$ cat src/rtl/core_pkg.sv
// Shared fetch-side constants and the {pc, insn} record handed from fetch to decode.
package core_pkg;
  localparam int          CORE_AWIDTH      = 32;
  localparam int          CORE_DWIDTH      = 32;
  localparam logic [31:0] NOP_INSN         = 32'h0000_0013;
  localparam logic [31:0] PC_RESET_DEFAULT = 32'h0100_0000;

  typedef struct packed {
    logic [CORE_AWIDTH-1:0] pc;
    logic [CORE_DWIDTH-1:0] insn;
  } fetch_entry_t;
endpackage

$ cat src/rtl/fetch_unit_if.sv
// Instruction-memory read port: valid/ready request channel, in-order response channel.
interface fetch_unit_if #(
  parameter int AWIDTH = 32,
  parameter int DWIDTH = 32
);
  logic              req_valid;
  logic              req_ready;
  logic [AWIDTH-1:0] addr;
  logic              rsp_valid;
  logic [DWIDTH-1:0] rsp_data;

  modport master (output req_valid, addr, input req_ready, rsp_valid, rsp_data);
  modport slave  (input req_valid, addr, output req_ready, rsp_valid, rsp_data);
endinterface

$ cat src/rtl/fetch_fifo.sv
// Small power-of-two FIFO with synchronous clear; storage is not reset, only pointers/count.
module fetch_fifo #(
  parameter int WIDTH = 32,
  parameter int DEPTH = 2
) (
  input  logic                   clk,
  input  logic                   rst_n,
  input  logic                   clear,
  input  logic                   push,
  input  logic                   pop,
  input  logic [WIDTH-1:0]       wdata,
  output logic [WIDTH-1:0]       rdata,
  output logic [$clog2(DEPTH):0] count,
  output logic                   full,
  output logic                   empty
);
  localparam int PW = $clog2(DEPTH);
  localparam int CW = PW + 1;

  logic [WIDTH-1:0] mem [DEPTH];
  logic [PW-1:0]    wptr, rptr;
  logic             do_push, do_pop;

  assign empty   = (count == '0);
  assign full    = (count == CW'(DEPTH));
  assign do_pop  = pop && !empty;
  // A push into a full FIFO is accepted only when the head leaves in the same cycle.
  assign do_push = push && (!full || do_pop);
  assign rdata   = mem[rptr];

  always_ff @(posedge clk or negedge rst_n) begin
    if (!rst_n) begin
      wptr  <= '0;
      rptr  <= '0;
      count <= '0;
    end else if (clear) begin
      wptr  <= '0;
      rptr  <= '0;
      count <= '0;
    end else begin
      if (do_push) wptr <= wptr + PW'(1);
      if (do_pop)  rptr <= rptr + PW'(1);
      count <= count + CW'(do_push) - CW'(do_pop);
    end
  end

  always_ff @(posedge clk) begin
    if (do_push && !clear) mem[wptr] <= wdata;
  end
endmodule

$ cat src/rtl/fetch_unit.sv
// IF stage plus IF/ID register: owns the PC, issues credit-limited imem reads,
// buffers in-order responses and discards wrong-path ones after a redirect.
module fetch_unit
  import core_pkg::*;
#(
  parameter int                AWIDTH    = 32,
  parameter int                DWIDTH    = 32,
  parameter logic [AWIDTH-1:0] PC_RESET  = AWIDTH'(PC_RESET_DEFAULT),
  parameter int                BUF_DEPTH = 2
) (
  input  logic              clk,
  input  logic              reset_n,
  input  logic              stall_if,
  input  logic              ifid_wren,
  input  logic              ifid_flush,
  input  logic              br_taken,
  input  logic [AWIDTH-1:0] br_target,
  fetch_unit_if.master      imem,
  output logic [AWIDTH-1:0] f_pc,
  output logic [AWIDTH-1:0] d_pc,
  output logic [DWIDTH-1:0] d_insn,
  output logic              d_valid
);
  localparam int CW = $clog2(BUF_DEPTH) + 1;

  logic [CW-1:0]            inf_cnt, buf_cnt, drop_cnt;
  logic                     inf_full, inf_empty, buf_full, buf_empty;
  logic [AWIDTH-1:0]        inf_pc;
  logic [AWIDTH+DWIDTH-1:0] buf_head;
  logic [CW:0]              occupancy;
  logic                     req_fire, rsp_pop, rsp_drop, rsp_keep, buf_pop;

  // Slots freed by decode this cycle count as available, so a 1-cycle memory streams.
  assign buf_pop   = ifid_wren && !ifid_flush && !buf_empty;
  assign occupancy = {1'b0, inf_cnt} + {1'b0, buf_cnt} - (CW+1)'(buf_pop);

  assign imem.req_valid = reset_n && !stall_if && !br_taken && !inf_full &&
                          (occupancy < (CW+1)'(BUF_DEPTH));
  assign imem.addr      = f_pc;
  assign req_fire       = imem.req_valid && imem.req_ready;

  assign rsp_pop  = imem.rsp_valid && !inf_empty;
  assign rsp_drop = rsp_pop && (br_taken || (drop_cnt != '0));
  assign rsp_keep = rsp_pop && !rsp_drop && (!buf_full || buf_pop);

  fetch_fifo #(.WIDTH(AWIDTH), .DEPTH(BUF_DEPTH)) u_inflight (
    .clk   (clk),
    .rst_n (reset_n),
    .clear (1'b0),
    .push  (req_fire),
    .pop   (rsp_pop),
    .wdata (f_pc),
    .rdata (inf_pc),
    .count (inf_cnt),
    .full  (inf_full),
    .empty (inf_empty)
  );

  fetch_fifo #(.WIDTH(AWIDTH + DWIDTH), .DEPTH(BUF_DEPTH)) u_rsp_buf (
    .clk   (clk),
    .rst_n (reset_n),
    .clear (br_taken),
    .push  (rsp_keep),
    .pop   (buf_pop),
    .wdata ({inf_pc, imem.rsp_data}),
    .rdata (buf_head),
    .count (buf_cnt),
    .full  (buf_full),
    .empty (buf_empty)
  );

  // Fetch PC and wrong-path drop counter
  always_ff @(posedge clk or negedge reset_n) begin
    if (!reset_n) begin
      f_pc     <= PC_RESET;
      drop_cnt <= '0;
    end else begin
      if (br_taken)      f_pc <= br_target;
      else if (req_fire) f_pc <= f_pc + AWIDTH'(4);

      // Everything still outstanding after this edge belongs to the old path.
      if (br_taken)                     drop_cnt <= inf_cnt - CW'(rsp_pop);
      else if (rsp_pop && drop_cnt != '0) drop_cnt <= drop_cnt - CW'(1);
    end
  end

  // IF/ID register
  always_ff @(posedge clk or negedge reset_n) begin
    if (!reset_n) begin
      d_valid <= 1'b0;
      d_pc    <= '0;
      d_insn  <= DWIDTH'(NOP_INSN);
    end else if (ifid_flush || (ifid_wren && buf_empty)) begin
      d_valid <= 1'b0;
      d_pc    <= '0;
      d_insn  <= DWIDTH'(NOP_INSN);
    end else if (ifid_wren) begin
      d_valid <= 1'b1;
      d_pc    <= buf_head[AWIDTH+DWIDTH-1:DWIDTH];
      d_insn  <= buf_head[DWIDTH-1:0];
    end
  end
endmodule

$ cat src/flat_wrapper.sv
// flat-port wrapper written by rule: the top's interface ports become plain ports
module fetch_unit_flat import core_pkg::*;
#(
  parameter int                AWIDTH    = 32,
  parameter int                DWIDTH    = 32,
  parameter logic [AWIDTH-1:0] PC_RESET  = AWIDTH'(PC_RESET_DEFAULT),
  parameter int                BUF_DEPTH = 2
)
  (clk, reset_n, stall_if, ifid_wren, ifid_flush, br_taken, br_target, f_pc, d_pc, d_insn, d_valid, imem_req_valid, imem_addr, imem_req_ready, imem_rsp_valid, imem_rsp_data);
  fetch_unit_if #(.AWIDTH(AWIDTH), .DWIDTH(DWIDTH)) imem_i ();
  input  logic clk;
  input  logic reset_n;
  input  logic stall_if;
  input  logic ifid_wren;
  input  logic ifid_flush;
  input  logic br_taken;
  input  logic [AWIDTH-1:0] br_target;
  output logic [AWIDTH-1:0] f_pc;
  output logic [AWIDTH-1:0] d_pc;
  output logic [DWIDTH-1:0] d_insn;
  output logic d_valid;
  output wire logic [$bits(imem_i.req_valid)-1:0] imem_req_valid;
  output wire logic [$bits(imem_i.addr)-1:0] imem_addr;
  input wire logic [$bits(imem_i.req_ready)-1:0] imem_req_ready;
  input wire logic [$bits(imem_i.rsp_valid)-1:0] imem_rsp_valid;
  input wire logic [$bits(imem_i.rsp_data)-1:0] imem_rsp_data;
  assign imem_req_valid = imem_i.req_valid;
  assign imem_addr = imem_i.addr;
  assign imem_i.req_ready = imem_req_ready;
  assign imem_i.rsp_valid = imem_rsp_valid;
  assign imem_i.rsp_data = imem_rsp_data;
  fetch_unit #(.AWIDTH(AWIDTH), .DWIDTH(DWIDTH), .PC_RESET(PC_RESET), .BUF_DEPTH(BUF_DEPTH)) u_core (.clk(clk), .reset_n(reset_n), .stall_if(stall_if), .ifid_wren(ifid_wren), .ifid_flush(ifid_flush), .br_taken(br_taken), .br_target(br_target), .imem(imem_i), .f_pc(f_pc), .d_pc(d_pc), .d_insn(d_insn), .d_valid(d_valid));
endmodule
$ cat config.mk
export PLATFORM = asap7
export DESIGN_NAME = fetch_unit_flat
export DESIGN_NICKNAME = d
export VERILOG_FILES = /design/src/rtl/core_pkg.sv /design/src/rtl/fetch_unit_if.sv /design/src/rtl/fetch_fifo.sv /design/src/rtl/fetch_unit.sv /design/src/flat_wrapper.sv
export SDC_FILE = /design/constraint.sdc
export NUM_CORES = 1
export LEC_CHECK = 0
export BUFFER_PORTS_ARGS = -buffer_cell BUFx2_ASAP7_75t_R
export CAP_MARGIN = 20
export CORE_AREA = 1.5 1.5 30.7 30.9
export CORNER = BC
export CTS_BUF_LIST = BUFx2_ASAP7_75t_R BUFx4_ASAP7_75t_R BUFx8_ASAP7_75t_R
export DETAILED_ROUTE_END_ITERATION = 10
export DIE_AREA = 0 0 32.2 32.4
export MAX_ROUTING_LAYER = M5
export PLACE_DENSITY = 0.45
export SLEW_MARGIN = 20
export SYNTH_ARGS = -nofsm -noshare
export SYNTH_HDL_FRONTEND = slang
export SYNTH_HIERARCHICAL = 1
export SYNTH_MINIMUM_KEEP_SIZE = 0
export SYNTH_SLANG_ARGS = --single-unit
$ cat constraint.sdc
# times in ps, capacitances in fF
create_clock -name clk -period 370 [get_ports clk]
set_clock_uncertainty 15 [all_clocks]
set_input_delay 37 -clock clk [delete_from_list [all_inputs] [get_ports clk]]
set_output_delay 37 -clock clk [all_outputs]
set_load 0.5 [all_outputs]
==> results of run 1 <==
[metrics by stage]
step           cells  power, W
2_1_floorplan   1684   0.00183
3_3_place_gp    2036   0.00193
3_5_place_dp    2036   0.00194
4_1_cts         2284   0.00308
5_1_grt         2284   0.00317
6_report        2284   0.00306
[worst max-delay path, delay by kind of cell, from the launching register on]
kind / cells / cell delay [ps]
simple gates: 4 / 109
buf+inv: 4 / 113
flops: 1 / 62
compound gates: 1 / 13
[cells in the final DEF, fill, tap and decap left out, types with 3 or more instances in the layout]
cell type,Yosys,routed
AOI211x1,4,4
AND4x1,14,14
OA211x2,10,10
AOI21x1,65,65
AND5x1,3,3
BUFx3,21,20
BUFx2,98,394
NOR3x1,3,3
INVx2,3,5
AO21x2,69,69
INVx3,2,4
NOR2x1,9,9
TIELOx1,1,4
OR3x1,127,127
XNOR2x2,4,4
BUFx6f,13,9
AND3x1,61,61
AO32x1,79,79
OA21x2,197,197
AO21x1,42,42
AND2x2,18,18
OR2x2,9,9
XOR2x2,4,4
INVx1,246,248
OR4x1,9,9
BUFx8,0,46
OR3x4,3,3
TIEHIx1,3,107
OR5x1,5,5
OAI22x1,3,3
DFFHQNx1,192,192
DFFASRHQNx1,107,107
OR3x2,6,6
OAI21x1,3,3
INVx4,2,3
NAND2x1,108,108
[routing by layer]
metal,vias up,global-route usage (%),wire (µm)
M1,5996,-,-
M2,8765,16.6,2660
M3,676,12.6,2660
M4,152,1.49,348
M5,0,1.29,158
M6,0,-,0
M7,-,-,0
[state kept, by name, summed over array words and instances, names as in the netlist]
signal                   cells
u_core/u_inflight/rptr       1
u_core/d_valid               1
u_core/u_rsp_buf/count       2
u_core/u_inflight/wptr       1
u_core/u_inflight/count      2
u_core/u_inflight/mem       64
u_core/u_rsp_buf/mem       128
u_core/d_insn               32
u_core/drop_cnt              2
u_core/f_pc                 32
u_core/d_pc                 32
u_core/u_rsp_buf/wptr        1
u_core/u_rsp_buf/rptr        1
[cell families (layout without fill, tap and decap cells)]
family | after synthesis | in the layout
AOI/OAI and AO/OA | 479 | 479
xor gates and xnor gates | 8 | 8
buffers and inverters | 402 | 731
DFF | 299 | 299
other | 4 | 111
and+or+nand+nor | 385 | 385
[timing repair]
action / CTS / global route
hold buffers: 179 / 0
gates resized for setup: 0 / 0
hold endpoints to repair: 134 / 0
[power breakdown]
part / internal (W) / switching [W]
Combinational: 0.000348 / 0.000265
Clock: 0.000623 / 0.000469
Sequential: 0.00126 / 0.0000960
[path summary, 6_finish.rpt]
| path | start | to | slack [ps] | depth (start not counted) |
|---|---|---|---|---|
| setup / recovery | u_core/u_rsp_buf/count[0]$_DFF_PN0_ | u_core/u_rsp_buf/mem[1][7]$_DFFE_PP_ | 37 | 9 |
| hold / removal | reset_n | u_core/d_insn[6]$_DFFE_PN0P_ | 4 | 4 |
| setup reg to reg | u_core/u_rsp_buf/count[0]$_DFF_PN0_ | u_core/u_rsp_buf/mem[1][7]$_DFFE_PP_ | 37 | 9 |
| hold reg to reg | u_core/u_inflight/mem[1][18]$_DFFE_PP_ | u_core/u_inflight/mem[1][18]$_DFFE_PP_ | 31 | 2 |
| max in group asynchronous | reset_n | u_core/f_pc[24]$_DFFE_PN1P_ | 181 | 5 |
| min in group clk | br_target[23] | u_core/f_pc[23]$_DFFE_PN0P_ | 6 | 4 |
[layout make-up]
cell class,count,area [µm²],area share [%]
clock buffer,62,9.24,3.71
clock inverter,7,0.437,0.176
inverter,254,11.4,4.56
multi-input combinational,872,88.0,35.3
sequential,299,96.5,38.8
tap,271,7.90,3.17
tie,111,4.86,1.95
timing repair buffer,408,30.7,12.3
==> run summary, run 1 <==
status: finished, final reports clean
adder-cell share of the synthesized area: 0%
share of cells above drive strength 1: 40.5%
WL final: 5.82 mm
ys flop type: DFFHQNx1
Slew headroom: 34.0%
Largest stage delay, worst path: 62 ps
Worst path most repeated cell: INVx1
CP max stage cell: DFFASRHQNx1
Worst Setup Slack, final: 36.7 ps
nature of the critical path startpoint: flop
P per Cell Area: 12,300 mW/mm²
Die Span Y: 32.4 µm
Rows: 108
Util after Layout: 29.3%
clock latency reported for the late side of the worst-skew pair: 64 ps
fin crit share: 90.1%
largest net degree at the start of global routing: 115
antenna viol nets, final: 0
Place WS: 32.9 ps
XOR/XNOR share of the synthesized area: 0.609%
TritonCTS Sinks: 299
GR Overflow Total: 0
IO Port Bufs: 201
io pins: 202
H-tree depth: 2
register area share after synthesis: 45.9%
core outline area: 850 µm²
initial core utilization: 24.8%
clk buf depth: 3
DRT iter0 DRCs: 298
Yosys Warn Count: 35
Leak: 149 nW
CP Cell Sequence: AND2x2 -> INVx1 -> AND3x1 -> BUFx6f -> INVx1 -> AND3x2 -> BUFx3 -> OR3x1 -> OA21x2
final setup violation count: 0
Max Cap Violations: 0
TNS Setup: 0 ps
Total Routing Usage GR: 8.55%
Post-Syn Area: 211 µm²
hold slack: 3.62 ps
largest family of logic cells by synthesized area: compound AO/OA/AOI/OAI gates
Cell variety after synth: 50
RD Place Congestion: 0.583
critical path type: flop to flop
worst path required time: 414 ps
first-pass GRT wire length: 8.58 mm
Mapped Cells: 1,577
FF+latch count, synth: 299
compound-cell area share of the yosys netlist: 24.5%
final hold vios: 0
post-synth top area share: 26.6%
DIE AREA: 0.00104 mm²
min cycle time layout: 333 ps
max-slew violations: 0
CTS Buf Count: 39
clock-pin slew on the worst setup and hold paths: 12 ps
Simple-Gate Fraction of Synth Area: 16.7%
vias per cell: 6.83
Wirelength per Cell: 2.55 µm
Min-Delay Path Class: primary input to asynchronous set/reset pin
Detailed Place HPWL: 3.67 mm
Area after DPL: 226 µm²
filler instances: 3,990
Area growth syn-to-layout: 18.3%
TritonCTS clock tree: built
Die Wd: 32.2 µm
postcts setup bufs: 0
RSZ-0062 raised after global routing: no
Area contributors post-synth: DFFHQNx1 27%, DFFASRHQNx1 19%, OA21x2 9.5%, OR3x1 5.3%, INVx1 5.1%
Antenna diodes: 0
root buf cell: BUFx8
vias in the first global route: 14.4k
Total Nets Final: 2,057
DR pass1 iterations: 4
post-synthesis async set-or-reset flop share: 35.8%
design area: 249 µm²
worst slew pin tran: 211 ps
Avg Inst Size Synth: 0.134 µm²
Remaining DRCs: 0
Fmax: 3000 MHz
DR vias: 15.6k
worst-path maximum fanout: 66
count leader, synth: INVx1
arrival time at the worst endpoint: 377 ps
Setup crit end kind: flop
area leader, netlist: DFFHQNx1
IR drop worst, VDD: 3.86 mV
Synth top cells by count: 246 x INVx1, 197 x OA21x2, 192 x DFFHQNx1, 127 x OR3x1, 108 x NAND2x1
Power figures use the tool's default switching activity.
==> inputs of run 2 (changes only) <==
Settings changed: PLACE_DENSITY 0.45 to not set.
==> run summary, run 2 (synthesis results as in run 1) <==
Rows: 108 (unchanged)
Combinational Power Share: 20.3% (+0.3 points)
clock-pin slew on the worst setup and hold paths: 12 ps (about the same)
TritonCTS clock tree: built
TritonCTS Sinks: 299 (unchanged)
first-pass GRT wire length: 8.16 mm (-4.9%)
Min-Delay Path Depth: 5
Worst Setup Slack, final: 11.1 ps (-25.6 ps)
max reg flops: 128 (unchanged)
min cycle time layout: 359 ps (+25.6 ps)
CTS Buf Count: 37 (-5.1%)
sw frac: 27.4% (+0.27 points)
Fmax: 2790 MHz (-7.1%)
final instance count without filler cells: 2,276 (-0.35%)
Slew headroom: 43.0% (+9.0 points)
WHS Endpoint: u_core/drop_cnt[0]$_DFFE_PN0P_
antenna viol nets, final: 0 (unchanged)
IO Port Bufs: 201 (unchanged)
worst r2r dst: u_core/u_rsp_buf/mem[0][25]$_DFFE_PP_
Max Cap Violations: 0 (unchanged)
max-slew violations: 0 (unchanged)
H-tree depth: 2 (unchanged)
worst-path maximum fanout: 63 (-4.5%)
worst slew pin tran: 182 ps (-28.8 ps)
Routed M4 length: 428 µm (+23%)
critical path type: flop to flop
fin crit share: 97.0% (+6.9 points)
M3 WL: 2.58 mm (-2.8%)
Leak: 148 nW (-0.57%)
FF-to-FF path depth: 9 (unchanged)
P per Cell Area: 12,200 mW/mm² (-1.2%)
final hold vios: 0 (unchanged)
vias per cell: 6.92 (+1.4%)
initial core utilization: 24.8% (unchanged)
PostCTS Resize Cnt: 0 (unchanged)
vias in the first global route: 14.3k (-0.70%)
CTS Hold Bufs: 175 (-2.2%)
commonest non-fill, non-tap cell in the layout: BUFx2
final setup violation count: 0 (unchanged)
Detailed Place HPWL: 3.63 mm (-1.2%)
postcts setup bufs: 0 (unchanged)
Die Span Y: 32.4 µm (unchanged)
GR Overflow Total: 0 (unchanged)
Die Wd: 32.2 µm (unchanged)
Setup crit end kind: flop
Place WS: 30.6 ps (-2.23 ps)
DIE AREA: 0.00104 mm² (unchanged)
r2r setup slk: 11 ps (-26 ps)
largest net degree at the start of global routing: 103 (-10%)
Remaining DRCs: 0 (unchanged)
nature of the critical path startpoint: flop
Total Nets Final: 2,048 (-0.44%)
Area growth syn-to-layout: 17.9%
P_int: 0.00219 W (-1.9%)
worst path required time: 413 ps (about the same)
status: finished, final reports clean
Clock power frac: 34.7% (-1.0 points)
WL final: 5.50 mm (-5.5%)
clk buf depth: 3 (unchanged)
core outline area: 850 µm² (unchanged)
io pins: 202 (unchanged)
largest registers: u_core/u_rsp_buf/mem: 128 flops, u_core/u_inflight/mem: 64 flops
Inst Count DP: 2,032 (-0.20%)
DR vias: 15.7k (+1.0%)
Area after DPL: 226 µm² (-0.21%)
leading cell types in the layout, fill and taps excluded: 389 x BUFx2, 249 x INVx1, 197 x OA21x2, 192 x DFFHQNx1, 127 x OR3x1
share of cells above drive strength 1: 40.2% (-0.29 points)
Crit Reg-Reg Startpoint: u_core/u_rsp_buf/count[0]$_DFF_PN0_
Min-Delay Path Class: primary input to flop
Total Routing Usage GR: 8.01% (-0.54 points)
RSZ-0062 raised after global routing: no
M2 WL: 2.33 mm (-12%)
Wirelength per Cell: 2.42 µm (-5.2%)
root buf cell: BUFx8
IR drop worst, VDD: 3.50 mV (-9.4%)
Util after Layout: 29.2% (-0.10 points)
arrival time at the worst endpoint: 402 ps (+26 ps)
Antenna diodes: 0 (unchanged)
sequential share of power: 45.0% (+0.7 points)
min-delay src: imem_rsp_valid
DRT iter0 DRCs: 353 (+18%)
Top reg by flops: u_core/u_rsp_buf/mem
RD Place Congestion: 0.586 (+0.62%)
Switch Pwr: 0.000826 W (-0.51%)
clock latency reported for the late side of the worst-skew pair: 64 ps (about the same)
design area: 248 µm² (-0.35%)
DR pass1 iterations: 4 (unchanged)
TNS Setup: 0 ps (unchanged)
-- run 2: cell types whose count changed in the layout (fill, tap and decap cells not counted), sizes merged --
cell  change
INV       +4
BUF      -12
-- run 2: cell type report --
class / instances / area [µm²]
Clock inverter: 11 / 0.700
Inverter: 254 / 11.4
Timing Repair Buffer: 401 / 30.3
Sequential cell: 299 / 96.5
Tap cell: 271 / 7.90
Fill cell: 3867 / 602
Tie cell: 111 / 4.86
Multi-Input combinational cell: 872 / 88.0
Clock buffer: 57 / 8.54
-- run 2: worst max-delay path, cell delays in order (launching register included) --
cell and delay [ps]:
DFFASRHQNx1 62, AND2x2 26, INVx1 10, AND3x1 30
BUFx3 50, OA31x2 39, BUFx6f 36, AOI21x1 18
AO21x2 21, BUFx2 13
-- run 2: how the worst max path moves through the flow --
stage | from | slack [ps] | end | cells past startpoint
global route | u_core/u_rsp_buf/count[0]$_DFF_PN0_ | 4 | u_core/u_rsp_buf/mem[0][23]$_DFFE_PP_ | 9
detailed placement | u_core/u_rsp_buf/count[0]$_DFF_PN0_ | 31 | u_core/u_rsp_buf/mem[0][24]$_DFFE_PP_ | 8
finish | u_core/u_rsp_buf/count[0]$_DFF_PN0_ | 11 | u_core/u_rsp_buf/mem[0][25]$_DFFE_PP_ | 9
global placement | u_core/u_rsp_buf/count[0]$_DFF_PN0_ | 37 | u_core/u_rsp_buf/mem[0][25]$_DFFE_PP_ | 7
CTS | u_core/u_rsp_buf/count[0]$_DFF_PN0_ | 19 | u_core/u_rsp_buf/mem[0][22]$_DFFE_PP_ | 9
floorplan | u_core/u_rsp_buf/count[0]$_DFF_PN0_ | 31 | u_core/u_inflight/mem[1][10]$_DFFE_PP_ | 13
-- run 2: through the flow --
stage | total power (W) | hold WS, ps
3_3_place_gp | 0.00193 | 24.4
2_1_floorplan | 0.00183 | -3.79
4_1_cts | 0.00303 | 0.598
6_report | 0.00302 | 5.00
5_1_grt | 0.00312 | 1.73
3_5_place_dp | 0.00194 | 24.4
-- run 2: routing by layer --
| metal | up-vias | part of all wire, % | GRT usage, % |
|---|---|---|---|
| M1 | 5979 | - | - |
| M2 | 8737 | 42 | 14.9 |
| M3 | 891 | 47 | 12.2 |
| M4 | 142 | 7.8 | 1.53 |
| M5 | 0 | 3.0 | 1.25 |
| M6 | 0 | 0 | - |
| M7 | - | 0 | - |
-- run 2: power by group through the flow --
stage | combinational, W | clock [W] | sequential (W)
after floorplan | 0.000450 | 0 | 0.00138
after global placement | 0.000542 | 0 | 0.00139
after detailed placement | 0.000548 | 0 | 0.00139
after CTS | 0.000612 | 0.00106 | 0.00136
after global routing | 0.000645 | 0.00111 | 0.00136
final | 0.000612 | 0.00105 | 0.00136
==> inputs of run 3 (changes only) <==
Settings changed: GPL_TIMING_DRIVEN set to 0.
==> run summary, run 3 (synthesis results as in run 1) <==
Inst Count DP: 2,157 (+6.2%)
CTS Buf Count: 36 (-2.7%)
M3 WL: 2.81 mm (+8.7%)
P per Cell Area: 11,700 mW/mm² (-4.0%)
Detailed Place HPWL: 4.31 mm (+19%)
antenna viol nets, final: 0 (unchanged)
max reg flops: 128 (unchanged)
vias in the first global route: 15.2k (+6.7%)
Antenna diodes: 0 (unchanged)
WL final: 5.88 mm (+6.9%)
design area: 261 µm² (+5.3%)
leading cell types in the layout, fill and taps excluded: 491 x BUFx2, 248 x INVx1, 197 x OA21x2, 192 x DFFHQNx1, 127 x OR3x1
initial core utilization: 24.8% (unchanged)
core outline area: 850 µm² (unchanged)
vias per cell: 6.85 (-1.0%)
Min-Delay Path Class: primary input to flop
Rows: 108 (unchanged)
IO Port Bufs: 200 (-0.50%)
Area after DPL: 238 µm² (+5.6%)
Remaining DRCs: 0 (unchanged)
CP max stage cell: DFFASRHQNx1
worst r2r dst: u_core/u_inflight/mem[0][8]$_DFFE_PP_
worst path required time: 410 ps (-3 ps)
min-delay src: imem_rsp_valid
H-tree depth: 2 (unchanged)
status: finished, final reports clean
TritonCTS clock tree: built
Slew headroom: 55.0% (+12 points)
clock latency reported for the late side of the worst-skew pair: 65 ps (about the same)
WHS Endpoint: u_core/drop_cnt[0]$_DFFE_PN0P_
Total Nets Final: 2,180 (+6.4%)
largest registers: u_core/u_rsp_buf/mem: 128 flops, u_core/u_inflight/mem: 64 flops
root buf cell: BUFx8
final hold vios: 0 (unchanged)
final setup violation count: 0 (unchanged)
fin crit share: 92.7% (-4.3 points)
commonest non-fill, non-tap cell in the layout: BUFx2
Die Wd: 32.2 µm (unchanged)
Max Cap Violations: 0 (unchanged)
M2 WL: 2.41 mm (+3.5%)
largest net degree at the start of global routing: 39 (-62%)
IR drop worst, VDD: 3.26 mV (-6.8%)
Wirelength per Cell: 2.44 µm (+1.1%)
Routed M4 length: 505 µm (+18%)
CP Cell Sequence: INVx5 -> OR5x1 -> OA211x2 -> OAI21x1 -> INVx4 -> OA31x2 -> NAND2x2 -> BUFx6f -> AO21x2
Worst Setup Slack, final: 27.0 ps (+15.9 ps)
overall power: 0.00305 W (+1.1%)
share of cells above drive strength 1: 43.9% (+3.7 points)
Largest stage delay, worst path: 65 ps (+3 ps)
FF-to-FF path depth: 9 (unchanged)
arrival time at the worst endpoint: 383 ps (-19 ps)
DRT iter0 DRCs: 333 (-5.7%)
max-slew violations: 0 (unchanged)
DIE AREA: 0.00104 mm² (unchanged)
clock-pin slew on the worst setup and hold paths: 14 ps (+2 ps)
first-pass GRT wire length: 8.66 mm (+6.2%)
RD Place Congestion: 0.600 (+2.4%)
io pins: 202 (unchanged)
min cycle time layout: 343 ps (-15.9 ps)
PostCTS Resize Cnt: 0 (unchanged)
final instance count without filler cells: 2,407 (+5.8%)
DR vias: 16.5k (+4.6%)
worst-path maximum fanout: 23 (-63%)
Fmax: 2920 MHz (+4.6%)
Top reg by flops: u_core/u_rsp_buf/mem
RSZ-0062 raised after global routing: no
Die Span Y: 32.4 µm (unchanged)
Total Routing Usage GR: 8.60% (+0.59 points)
r2r setup slk: 27 ps (+16 ps)
Setup crit end kind: flop
GR Overflow Total: 0 (unchanged)
critical path type: flop to flop
TritonCTS Sinks: 299 (unchanged)
Place WS: -19.5 ps (-50.1 ps)
DR pass1 iterations: 4 (unchanged)
nature of the critical path startpoint: flop
Crit Reg-Reg Startpoint: u_core/u_inflight/count[0]$_DFF_PN0_
Area growth syn-to-layout: 24.1%
worst slew pin tran: 144 ps (-38.4 ps)
Leak: 164 nW (+11%)
Min-Delay Path Depth: 5 (unchanged)
clk buf depth: 3 (unchanged)
[run 3: changes by cell type in the layout (fill, tap and decap cells not counted)]
cell,change
BUFx2,+102
BUFx12f,+12
BUFx3,+6
BUFx6f,+6
BUFx4f,+4
BUFx16f,+1
BUFx4,+1
CKINVDCx5p33,+1
INVx1,-1
INVx2,-1
INVx3,+1
INVx4,-1
[run 3: where the power goes]
| group | leakage, nW | internal, W | switching [W] |
|---|---|---|---|
| clock | 7.60 | 0.000582 | 0.000466 |
| combinational | 116 | 0.000369 | 0.000273 |
| sequential | 40.8 | 0.00126 | 0.0000982 |
[run 3: worst max-delay path by stage]
stage	from	to	slack [ps]	cells after the start
5_1_grt	u_core/u_inflight/count[0]$_DFF_PN0_	u_core/u_inflight/mem[0][8]$_DFFE_PP_	18	9
3_3_place_gp	reset_n	u_core/u_inflight/mem[1][15]$_DFFE_PP_	-111	11
4_1_cts	u_core/u_inflight/count[0]$_DFF_PN0_	u_core/u_inflight/mem[0][8]$_DFFE_PP_	8	10
2_1_floorplan	u_core/u_rsp_buf/count[0]$_DFF_PN0_	u_core/u_inflight/mem[1][10]$_DFFE_PP_	31	13
6_report	u_core/u_inflight/count[0]$_DFF_PN0_	u_core/u_inflight/mem[0][8]$_DFFE_PP_	27	9
3_5_place_dp	u_core/u_rsp_buf/count[0]$_DFF_PN0_	u_core/u_inflight/mem[1][19]$_DFFE_PP_	-19	13
[run 3: critical path, delay by kind of cell, from the launching register on]
family          cells  cell delay [ps]
flops               1               65
buf+inv             3               58
compound gates      4              122
simple gates        2               61
[run 3: metrics by stage]
stage	utilization, %	TNS (ps)	hold WS [ps]
after floorplan	-	0	-3.79
after global placement	28.0	-7484	30.7
after detailed placement	28.0	-774	30.7
after CTS	30.7	0	0.532
after global routing	30.7	0	1.92
final	30.7	0	3.27
[run 3: final cells by class]
class	instances	area, µm²
buffer	147	14.4
tap	271	7.90
clock buffer	56	8.50
sequential	299	96.5
tie	111	4.86
timing repair buffer	387	28.8
fill	3917	589
multi-input combinational	872	88.0
clock inverter	10	0.904
inverter	254	11.4
[run 3: repair_timing]
action,4_1_cts,5_1_grt
hold endpoints to repair,140,0
setup endpoints to repair,59,59
hold buffers,183,0
cloned,0,0
setup buffers,2,0
[run 3: metal layers]
layer	vias to the layer above	track usage [%]	share of wire, %
M6	0	-	0
M5	0	1.40	2.8
M2	9144	15.5	41
M1	6242	-	-
M3	950	13.4	48
M7	-	-	0
M4	145	1.86	8.6
